`config.mk`:
```
export PLATFORM = asap7
export DESIGN_NAME = svi_lane_collector
export DESIGN_NICKNAME = d
export VERILOG_FILES = /design/src/rtl/svi_lane_collector.sv
export SDC_FILE = /design/constraint.sdc
export NUM_CORES = 1
export LEC_CHECK = 0
export ABC_AREA = 1
export BUFFER_PORTS_ARGS = -buffer_cell BUFx3_ASAP7_75t_R
export CORE_MARGIN = 2.5
export CORE_UTILIZATION = 30
export CORNER = BC
export DETAILED_ROUTE_END_ITERATION = 6
export GPL_TIMING_DRIVEN = 0
export PLACE_DENSITY = 0.45
export REMOVE_ABC_BUFFERS = 1
export SLEW_MARGIN = 5
export SYNTH_ARGS = -nofsm -noshare
export SYNTH_HDL_FRONTEND = slang
export SYNTH_SLANG_ARGS = --single-unit
```
`constraint.sdc`:
```
# times in ps, capacitances in fF
create_clock -name i_clk -period 340 [get_ports i_clk]
set_clock_uncertainty 20 [all_clocks]
set_input_delay 51 -clock i_clk [delete_from_list [all_inputs] [get_ports i_clk]]
set_output_delay 51 -clock i_clk [all_outputs]
set_load 5 [all_outputs]
```
`src/rtl/svi_lane_collector.sv`:
```
`default_nettype none
// +----------------------------------------------------------------------------+
// | svi_lane_collector: packs 8-lane x/y/z samples into words and buffers them |
// | in a FIFO that feeds a valid/ready stream. Optional: SVI_COLLECT_PARITY_EN.|
// | Revision: 1.0                                                              |
// +----------------------------------------------------------------------------+
module svi_lane_collector #(
  parameter int LANES      = 8,
  parameter int DEPTH      = 4,
  parameter int FILTER_DUP = 0
) (
  input  logic                   i_clk,
  input  logic                   i_rst,
  input  logic                   i_valid,
  input  logic [LANES-1:0]       i_x,
  input  logic [LANES-1:0]       i_y,
  input  logic [LANES-1:0]       i_z,
  output logic                   o_ready,
  output logic                   o_valid,
  output logic [3*LANES-1:0]     o_data,
  input  logic                   i_ready,
  output logic [$clog2(DEPTH):0] o_level,
  output logic [7:0]             o_drop_cnt,
  output logic                   o_ovf
`ifdef SVI_COLLECT_PARITY_EN
  ,
  output logic                   o_parity
`endif
);

  localparam int c_aw = $clog2(DEPTH);
  localparam int c_dw = 3 * LANES;

  logic [c_dw-1:0] r_mem [DEPTH];
  logic [c_aw:0]   r_wr_ptr;
  logic [c_aw:0]   r_rd_ptr;
  logic [c_dw-1:0] r_last;
  logic            r_last_vld;
  logic [7:0]      r_drop_cnt;
  logic            r_ovf;

  logic [c_dw-1:0] w_word;
  logic            w_full;
  logic            w_empty;
  logic            w_dup;
  logic            w_push;
  logic            w_pop;
  logic            w_drop;

  assign w_word  = {i_z, i_y, i_x};
  assign w_empty = (r_wr_ptr == r_rd_ptr);
  // Extra pointer MSB distinguishes full from empty when the index bits match.
  assign w_full  = (r_wr_ptr[c_aw] != r_rd_ptr[c_aw]) &&
                   (r_wr_ptr[c_aw-1:0] == r_rd_ptr[c_aw-1:0]);
  assign w_dup   = (FILTER_DUP != 0) && r_last_vld && (w_word == r_last);
  assign w_push  = i_valid && !w_full && !w_dup;
  assign w_pop   = !w_empty && i_ready;
  assign w_drop  = i_valid && w_full;

  always_ff @(posedge i_clk or posedge i_rst) begin
    if (i_rst) begin
      r_wr_ptr   <= '0;
      r_rd_ptr   <= '0;
      r_last     <= '0;
      r_last_vld <= 1'b0;
      r_drop_cnt <= '0;
      r_ovf      <= 1'b0;
    end else begin
      if (w_push) begin
        r_wr_ptr <= r_wr_ptr + 1'b1;
      end
      if (w_pop) begin
        r_rd_ptr <= r_rd_ptr + 1'b1;
      end
      if ((FILTER_DUP != 0) && w_push) begin
        r_last     <= w_word;
        r_last_vld <= 1'b1;
      end
      if (w_drop) begin
        r_ovf <= 1'b1;
        if (r_drop_cnt != 8'hFF) begin
          r_drop_cnt <= r_drop_cnt + 8'd1;
        end
      end
    end
  end

  // Storage needs no reset: the pointers alone decide what is visible.
  always_ff @(posedge i_clk) begin
    if (w_push) begin
      r_mem[r_wr_ptr[c_aw-1:0]] <= w_word;
    end
  end

  assign o_valid    = !w_empty;
  assign o_ready    = !w_full;
  assign o_level    = r_wr_ptr - r_rd_ptr;
  assign o_data     = w_empty ? '0 : r_mem[r_rd_ptr[c_aw-1:0]];
  assign o_drop_cnt = r_drop_cnt;
  assign o_ovf      = r_ovf;

`ifdef SVI_COLLECT_PARITY_EN
  logic r_par [DEPTH];

  always_ff @(posedge i_clk) begin
    if (w_push) begin
      r_par[r_wr_ptr[c_aw-1:0]] <= ^w_word;
    end
  end

  assign o_parity = w_empty ? 1'b0 : r_par[r_rd_ptr[c_aw-1:0]];
`endif

endmodule
`default_nettype wire

```
==> impl_metrics.py, run 1 <==
metrics = {
    "status": {
        "status": "completed",
    },
    "drt": {
        "wire_per_inst_um": 2.233,
        "num_vias": 6088,
        "ant_nets": 0,
        "vias_per_cell": 6.082,
        "drt_wl_total_mm": 2.235,
        "drt_iter0_drc": 56,
        "first_pass_iters": 2,
        "drc": 0,
    },
    "global_routing": {
        "grt_pass1_vias": 5522,
        "grt_start_max_net_pins": 30,
        "grt_usage_pct": 5.025,
        "grt_overflow": 0,
        "grt_pass1_wl_mm": 3.285,
    },
    "clock_network": {
        "clk_pin_slew_ps": 26,
        "clock-sinks": 111,
        "htreeDepth": 3,
        "cts_tree": "built",
        "ctsLongestPathBuffers": 2,
        "clock_latency_ps": 52,
        "cts_root_buf": "BUFx4",
        "numCtsBuffers": 9,
    },
    "die": {
        "die_h_um": 23.33,
        "core_region_area_um2": 330.2,
        "row_count": 67,
        "start_util_pct": 30.54,
        "die_area_um2": 544.5,
        "dieWidth_um": 23.33,
        "io-pin-count": 66,
    },
    "critical_path": {
        "r2r-end": "r_mem[0][13]",
        "crit_chain": "BUFx10 > BUFx10 > INVx11 > BUFx16f > OA21x2 > OA21x2 > OA21x2 > BUFx3",
        "rr_worst_depth": 9,
        "end_kind": "primary output",
        "cp_slowest_cell": "DFFASRHQNx1",
        "reg2reg_slack_ps": 45,
        "cpMostUsedCell": "OA21x2",
        "start_kind": "flop",
        "worst-path-buf-inv": 5,
        "cp.arrival_ps": 261,
        "critical_path_class": "flop to primary output",
        "r2r-start": "r_rd_ptr[0]",
        "critPathMaxStageDelay_ps": 49,
        "critPathTopFamily": "buffers and inverters",
        "cp_max_fo": 29,
        "crit_required_ps": 269,
    },
    "timing": {
        "fin_crit_ps": 331.6,
        "finalMaxSlewViolations": 0,
        "fin_crit_sh_pct": 97.52,
        "fin_setup_tns_ps": 0,
        "slew_headroom_pct": 52.47,
        "finalHoldViolations": 0,
        "worstMarginPinSlew_ps": 152.1,
        "rsz0062_at_grt": "no",
        "max_freq_mhz": 3016,
        "whs_ps": 7.432,
        "setup_viol": 0,
    },
    "pwr": {
        "irDropWorstVdd_mv": 8.023,
        "leakagePower_nw": 73.41,
        "power.total_mw": 3.979,
        "power_density_nw_per_um2": 34720,
    },
    "synth": {
        "synth_cell_type_count": 23,
        "synthesis.area_um2": 100.9,
        "avgSynthCellArea_um2": 0.1295,
        "seq_area_frac_synth_pct": 33.40,
        "synth-main-ff-cell": "DFFHQNx1",
        "ys_ff_latch": 111,
        "yosys.area.top_type": "DFFHQNx1",
        "synth_top_area_share_pct": 27.76,
        "syn_inst": 779,
        "yosysWarnings": 1,
        "async_reset_ff_share_pct": 13.51,
        "synth.area.top_cells": "DFFHQNx1 28%, NAND3x1 16%, NAND2x1 14%",
    },
    "min_path": {
        "hold_path.startpoint": "i_ready",
        "worstHoldPathType": "primary input to flop",
        "whs_endpoint": "r_rd_ptr[2]",
        "min_delay_path_depth": 4,
    },
    "placed_design": {
        "dp_cells": 933,
        "place_area_um2": 107.4,
        "gp_congestion": 0.5206,
        "dp_hpwl_mm": 1.334,
        "io_buffers": 65,
    },
    "layout": {
        "nNetsFinal": 891,
        "finalNonFillerCells": 1001,
        "post_route_cells_drive_above_1_share_pct": 38.64,
        "finish.instance_area_um2": 114.6,
        "num_antenna_cells": 0,
        "mostFrequentLayoutCells": "165 x NAND2x1, 120 x OA21x2, 113 x INVx1",
        "syn_to_final_growth_pct": 13.63,
        "final_common_cell": "NAND2x1",
    },
    "flow_run": {
        "max_cap_violations": 0,
    },
}
[worst max path at each step]
stage	start	to	slack, ps	cells past startpoint
after floorplan	r_rd_ptr[0]	r_wr_ptr[2]	-563	5
after global placement	r_rd_ptr[0]	r_mem[1][11]	-780	6
after detailed placement	r_rd_ptr[1]	r_wr_ptr[2]	-147	7
after CTS	r_wr_ptr[0]	r_wr_ptr[2]	-0.6	7
after global routing	r_rd_ptr[0]	o_data[14]	0.2	6
final	r_rd_ptr[0]	o_data[23]	8	8
[routing by layer]
metal,global-route usage [%],vias to the layer above,wire (um)
M5,1.063,0,51
M3,9.895,163,1049
M1,-,2544,-
M7,0,-,0
M2,11.61,3342,1011
M6,0,0,0
M4,1.771,39,123
[layout make-up]
cell class | count | area, um2
clock buffer | 11 | 1.473
timing repair buffer | 125 | 12.74
fill | 1549 | 215.6
multi-input combinational | 485 | 56.22
tie | 15 | 0.6561
inverter | 115 | 5.190
sequential | 111 | 33.68
clock inverter | 5 | 0.7290
tap | 134 | 3.907
[timing repair]
| action | CTS | global route |
|---|---|---|
| hold endpoints to repair | 113 | 0 |
| gates resized for setup | 13 | 4 |
| cloned | 5 | 0 |
| hold buffers | 26 | 0 |
| pin swaps | 6 | 2 |
| endpoints found under the setup margin | 130 | 89 |
| setup buffers | 8 | 13 |
[per-stage QoR]
step | worst slack (ps) | utilization, %
after floorplan | -563.2 | -
after global placement | -779.9 | 31.56
after detailed placement | -146.5 | 32.52
after CTS | -0.5846 | 34.32
after global routing | 0.1703 | 34.71
final | 8.433 | 34.71
[where the power goes]
part,switching [mW],internal (mW)
Sequential,0.0761,0.899
Clock,0.191,0.124
Combinational,1.54,1.15
Total,1.81,2.17
[cells by family (layout without fill, tap and decap cells)]
group | Yosys count | in the layout | synth area share [%]
DFF | 111 | 111 | 33.40
xor gates and xnor gates | 16 | 16 | 2.544
and+or+nand+nor | 326 | 331 | 37.99
adders and majority gates | 1 | 1 | 0.2024
AOI/OAI and AO/OA | 137 | 137 | 14.05
other | 1 | 15 | 0.04337
buffers and inverters | 187 | 256 | 11.77
[Yosys cell counts (all sizes together) (2+ instances only)]
library cell,number
INV,115
OAI21,12
AO21,2
XNOR2,6
DFFHQN,96
AND2,4
AOI21,3
NAND2,208
NOR2,13
NAND3,98
XOR2,10
DFFASRHQN,15
BUF,72
NOR3,2
OA21,120
[state kept, by name, indices dropped and copies added (netlist names)]
signal / cells
r_mem: 96
o_drop_cnt: 8
r_rd_ptr: 3
r_wr_ptr: 3
o_ovf: 1
[worst register-to-register path, delay by kind of cell (launching register included)]
kind / cells / stage delay, ps
AOI/OAI and AO/OA: 1 / 22
xor gates and xnor gates: 1 / 27
buffers and inverters: 3 / 68
DFF: 1 / 49
and+or+nand+nor: 4 / 101
Note: power is estimated with default switching activity, not from simulation.
==> run 2, diff against run 1 <==
--- a/config.mk
+++ b/config.mk
@@ -6,13 +6,13 @@
 export NUM_CORES = 1
 export LEC_CHECK = 0
 export ABC_AREA = 1
-export BUFFER_PORTS_ARGS = -buffer_cell BUFx3_ASAP7_75t_R
 export CORE_MARGIN = 2.5
 export CORE_UTILIZATION = 30
 export CORNER = BC
 export DETAILED_ROUTE_END_ITERATION = 6
+export DONT_BUFFER_PORTS = 1
 export GPL_TIMING_DRIVEN = 0
-export PLACE_DENSITY = 0.45
+export PLACE_DENSITY = 0.43
 export REMOVE_ABC_BUFFERS = 1
 export SLEW_MARGIN = 5
 export SYNTH_ARGS = -nofsm -noshare
==> run 2 against run 1 <==
- non-clock buffer count shrank 25
- critical path depth shrank 2
- cell count shrank 2.4%
- worst hold slack lost 4.6 ps
==> impl_metrics.py, run 2 (synthesis gave the netlist of run 1 again) <==
metrics = {
    "status": {
        "status": "completed",
    },
    "timing": {
        "rsz0062_at_grt": "no",
        "max_freq_mhz": 3043,
        "setup_slack_ps": 11.42,
        "finalHoldViolations": 0,
        "fin_crit_sh_pct": 96.64,
        "slew_headroom_pct": 33.40,
        "worstMarginPinSlew_ps": 213.1,
        "finalMaxSlewViolations": 0,
        "fin_setup_tns_ps": 0,
        "fin_crit_ps": 328.6,
        "setup_viol": 0,
    },
    "drt": {
        "drc": 0,
        "m2_length_um": 993,
        "num_vias": 6239,
        "wire_per_inst_um": 2.418,
        "wl_m4_um": 150,
        "drt_iter0_drc": 43,
        "ant_nets": 0,
        "first_pass_iters": 4,
        "vias_per_cell": 6.386,
        "drt_wl_total_mm": 2.362,
        "wl_m3_mm": 1.158,
    },
    "die": {
        "core_region_area_um2": 330.2,
        "dieWidth_um": 23.33,
        "io-pin-count": 66,
        "start_util_pct": 30.54,
        "die_h_um": 23.33,
        "die_area_um2": 544.5,
        "row_count": 67,
    },
    "pwr": {
        "clkPwrFrac_pct": 7.9,
        "power_frac_seq_pct": 25.7,
        "internal-power_mw": 2.057,
        "power_density_nw_per_um2": 34330,
        "p_sw_share_pct": 46.44,
        "power.share.combinational_pct": 66.4,
        "p_sw_mw": 1.784,
        "leakagePower_nw": 71.28,
        "irDropWorstVdd_mv": 9.211,
    },
    "layout": {
        "mostFrequentLayoutCells": "168 x NAND2x1, 120 x OA21x2, 113 x INVx1",
        "post_route_cells_drive_above_1_share_pct": 36.30,
        "num_antenna_cells": 0,
        "largest_register_ffs": 96,
        "final_common_cell": "NAND2x1",
        "fin_util_pct": 33.90,
        "nNetsFinal": 867,
        "syn_to_final_growth_pct": 10.97,
    },
    "clock_network": {
        "ctsLongestPathBuffers": 2,
        "cts_tree": "built",
        "htreeDepth": 3,
        "clock_latency_ps": 52,
        "numCtsBuffers": 9,
        "cts_root_buf": "BUFx4",
        "clk_pin_slew_ps": 25,
        "clock-sinks": 111,
    },
    "flow_run": {
        "max_cap_violations": 0,
    },
    "critical_path": {
        "cp.arrival_ps": 258,
        "end_kind": "primary output",
        "cp_max_fo": 18,
        "start_kind": "flop",
        "r2r-start": "r_rd_ptr[0]",
        "crit_required_ps": 269,
        "crit_chain": "BUFx12 > XOR2x2 > NOR2x2 > BUFx3 > NAND2x1 > OA21x2",
        "cp_slowest_cell": "DFFASRHQNx1",
        "critical_path_class": "flop to primary output",
        "startpoint": "r_rd_ptr[0]",
        "critPathMaxStageDelay_ps": 49,
    },
    "min_path": {
        "hold_path.startpoint": "i_ready",
        "worstHoldPathType": "primary input to flop",
    },
    "global_routing": {
        "grt_overflow": 0,
        "grt_pass1_wl_mm": 3.466,
        "grt_pass1_vias": 5944,
        "grt_usage_pct": 5.283,
        "grt_start_max_net_pins": 33,
    },
    "placed_design": {
        "dp_hpwl_mm": 1.441,
        "io_buffers": 0,
        "pre_cts_ws_ps": -122.9,
        "gp_congestion": 0.5153,
    },
}
## run 2: final timing paths
path                            endpoint  slack [ps]  depth (start not counted)
max                           o_data[14]          11                          6
min                          r_rd_ptr[2]           3                          3
max reg2reg                  r_mem[0][5]          13                         10
min reg2reg                        o_ovf          18                          1
max in group asynchronous    r_wr_ptr[1]         277                          4
min in group asynchronous  o_drop_cnt[6]           9                          4
## run 2: per-layer routing
metal  track usage [%]  share of wire [%]  vias up
M5               1.344                2.5        0
M2               11.72                 42     3512
M7                   0                  0        -
M4               1.685                6.4       45
M3               10.79                 49      185
M6                   0                  0        0
M1                   -                  -     2497
## run 2: repair_timing
item | in CTS | in global routing
endpoints found under the setup margin | 129 | 53
cloned | 4 | 2
hold endpoints to repair | 114 | 6
setup buffers | 11 | 8
hold buffers | 59 | 4
pin swaps | 4 | 3
resized for setup | 6 | 2
## run 2: per-stage QoR
| step | std cells | hold slack (ps) | power, mW | cell area, um2 |
|---|---|---|---|---|
| 2_1_floorplan | 721 | 16.03 | 3.079 | 94.62 |
| 3_3_place_gp | 855 | 17.45 | 3.406 | 98.53 |
| 3_5_place_dp | 871 | 17.80 | 3.461 | 102.2 |
| 4_1_cts | 961 | 0.0009298 | 3.815 | 110.1 |
| 5_1_grt | 977 | 0.2906 | 4.005 | 111.9 |
| 6_report | 977 | 2.804 | 3.842 | 111.9 |
## run 2: cell type report
class	count	area, um2
Clock inverter	3	0.2770
Multi-Input combinational cell	486	56.07
Sequential cell	111	33.68
Tie cell	15	0.6561
Inverter	115	5.088
Clock buffer	13	1.633
Fill cell	1534	218.3
Tap cell	134	3.907
Timing Repair Buffer	100	10.60
## run 2: power by group through the flow
stage	Clock, mW	Combinational [mW]	Sequential [mW]
floorplan	0	2.03	1.05
global placement	0	2.33	1.08
detailed placement	0	2.42	1.04
CTS	0.309	2.52	0.987
global route	0.323	2.69	0.997
finish	0.304	2.55	0.986
## run 2: critical path, delay by kind of cell, from the launching register on
| family | cells | cell delay (ps) |
|---|---|---|
| flops | 1 | 49 |
| xor+xnor | 1 | 37 |
| buf+inv | 2 | 46 |
| compound gates | 1 | 27 |
| simple gates | 2 | 38 |
==> run 3, diff against run 2 <==
--- a/config.mk
+++ b/config.mk
@@ -14,6 +14,7 @@
 export GPL_TIMING_DRIVEN = 0
 export PLACE_DENSITY = 0.43
 export REMOVE_ABC_BUFFERS = 1
+export SETUP_SLACK_MARGIN = 30.0
 export SLEW_MARGIN = 5
 export SYNTH_ARGS = -nofsm -noshare
 export SYNTH_HDL_FRONTEND = slang
==> run 3 against run 2 <==
- combinational power increased by 6%
- setup slack better by 7.3 ps
- register-to-register slack improved by 21 ps
- largest cell class unchanged
- sequential power hardly changed
- critical path type unchanged
- design area is 3.4% higher
- die area unchanged
- flip-flop and latch count did not move
==> impl_metrics.py, run 3 (synthesis gave the netlist of run 1 again) <==
metrics = {
    "critical_path": {
        "critical_path_class": "flop to primary output",
        "critPathMaxStageDelay_ps": 49,
        "worst-path-buf-inv": 2,
        "r2r-end": "r_mem[3][3]",
        "end_kind": "primary output",
        "crit_chain": "BUFx12 > XOR2x2 > NOR2x2 > BUFx6f > NAND2x2 > OA21x2",
        "r2r-start": "r_rd_ptr[0]",
        "cp_max_fo": 6,
        "crit_required_ps": 269,
        "cp.arrival_ps": 250,
        "start_kind": "flop",
        "rr_worst_depth": 13,
        "cp_slowest_cell": "DFFASRHQNx1",
        "reg2reg_slack_ps": 35,
        "critPathTopFamily": "flip-flops",
    },
    "timing": {
        "worstMarginPinSlew_ps": 159.2,
        "slew_headroom_pct": 50.26,
        "setup_viol": 0,
        "fin_crit_ps": 321.3,
        "finalMaxSlewViolations": 0,
        "fin_crit_sh_pct": 94.51,
        "finalHoldViolations": 0,
        "max_freq_mhz": 3112,
        "rsz0062_at_grt": "yes",
    },
    "layout": {
        "nNetsFinal": 901,
        "num_antenna_cells": 0,
        "syn_to_final_growth_pct": 14.78,
        "multi_input_area_um2": 56.40,
        "final-seq-area_um2": 33.68,
        "finalNonFillerCells": 1011,
        "finish.instance_area_um2": 115.8,
        "post_route_cells_drive_above_1_share_pct": 39.11,
        "largest_register_ffs": 96,
        "fill_cells": 1542,
        "mostFrequentLayoutCells": "166 x NAND2x1, 120 x OA21x2, 113 x INVx1",
        "final_common_cell": "NAND2x1",
        "fin_util_pct": 35.06,
    },
    "drt": {
        "ant_nets": 0,
        "first_pass_iters": 4,
        "num_vias": 6385,
        "vias_per_cell": 6.316,
        "wire_per_inst_um": 2.394,
        "drt_iter0_drc": 59,
        "drt_wl_total_mm": 2.420,
        "drc": 0,
    },
    "global_routing": {
        "grt_pass1_vias": 6058,
        "grt_overflow": 0,
        "grt_pass1_wl_mm": 3.531,
        "grt_usage_pct": 5.381,
        "grt_start_max_net_pins": 33,
    },
    "die": {
        "core_region_area_um2": 330.2,
        "row_count": 67,
        "die_area_um2": 544.5,
        "die_h_um": 23.33,
        "start_util_pct": 30.54,
        "dieWidth_um": 23.33,
        "io-pin-count": 66,
    },
    "pwr": {
        "irDropWorstVdd_mv": 9.796,
        "power_density_nw_per_um2": 34500,
        "power.total_mw": 3.993,
        "leakagePower_nw": 74.96,
    },
    "placed_design": {
        "dp_cells": 871,
        "place_area_um2": 102.2,
        "gp_congestion": 0.5153,
        "io_buffers": 0,
        "dp_hpwl_mm": 1.441,
    },
    "clock_network": {
        "clock-sinks": 111,
        "ctsLongestPathBuffers": 2,
        "numCtsBuffers": 9,
        "htreeDepth": 3,
        "clk_pin_slew_ps": 25,
        "cts_tree": "built",
        "cts_root_buf": "BUFx4",
        "clock_latency_ps": 52,
    },
    "min_path": {
        "min_delay_path_depth": 3,
        "whs_endpoint": "r_rd_ptr[2]",
        "hold_path.startpoint": "i_ready",
        "worstHoldPathType": "primary input to flop",
    },
    "flow_run": {
        "max_cap_violations": 0,
    },
    "status": {
        "status": "completed",
    },
}
[run 3: cell count changes in the layout (fill, tap and decap cells not counted), sizes merged]
cell,delta
NAND2,+1
BUF,+33
[run 3: per-stage QoR]
stage | worst slack [ps] | TNS, ps | hold slack, ps
after floorplan | -563.2 | -56204 | 16.03
after detailed placement | -122.9 | -9948 | 17.80
final | 18.68 | 0 | 2.959
after global placement | -785.9 | -81040 | 17.45
after global routing | 11.19 | 0 | 0.2906
after CTS | 13.97 | 0 | 0.0009229
[run 3: cell type report]
cell class | count | share of cell area (%)
repair buffers | 133 | 12.14
inverters | 115 | 4.446
well taps | 134 | 3.376
multi-input cells | 487 | 48.72
clock inverters | 3 | 0.2393
clock buffers | 13 | 1.411
flip-flops and latches | 111 | 29.10
tie cells | 15 | 0.5668
[run 3: power by group]
| part | internal [mW] | switching [mW] |
|---|---|---|
| Clock | 0.127 | 0.177 |
| Combinational | 1.14 | 1.57 |
| Sequential | 0.899 | 0.0860 |
| Total | 2.16 | 1.83 |
[run 3: worst max-delay path by stage]
| stage | endpoint | slack, ps | start | depth (start not counted) |
|---|---|---|---|---|
| finish | o_data[4] | 19 | r_rd_ptr[0] | 6 |
| CTS | o_data[9] | 14 | r_rd_ptr[0] | 5 |
| global placement | r_mem[1][5] | -786 | r_rd_ptr[0] | 6 |
| floorplan | r_wr_ptr[2] | -563 | r_rd_ptr[0] | 5 |
| global route | o_data[4] | 11 | r_rd_ptr[0] | 6 |
| detailed placement | r_mem[1][23] | -123 | r_rd_ptr[1] | 8 |
[run 3: layer usage]
layer  wire length (um)  track usage [%]
M3                 1188            10.96
M2                 1010            12.01
M4                  162            1.685
M6                    0                0
M7                    0                0
M5                   59            1.344
[run 3: timing repair]
action	4_1_cts	5_1_grt
gates cloned	6	2
pin swaps	11	9
hold buffers	59	5
setup endpoints to repair	130	58
gates resized for setup	16	8
hold endpoints to repair	114	9
setup buffers	24	28
[run 3: worst reg2reg max path: cells and delay by family (launching register included)]
kind | cells | stage delay, ps
AOI/OAI and AO/OA | 1 | 10
xor gates and xnor gates | 1 | 34
and+or+nand+nor | 3 | 47
DFF | 1 | 49
buffers and inverters | 8 | 135
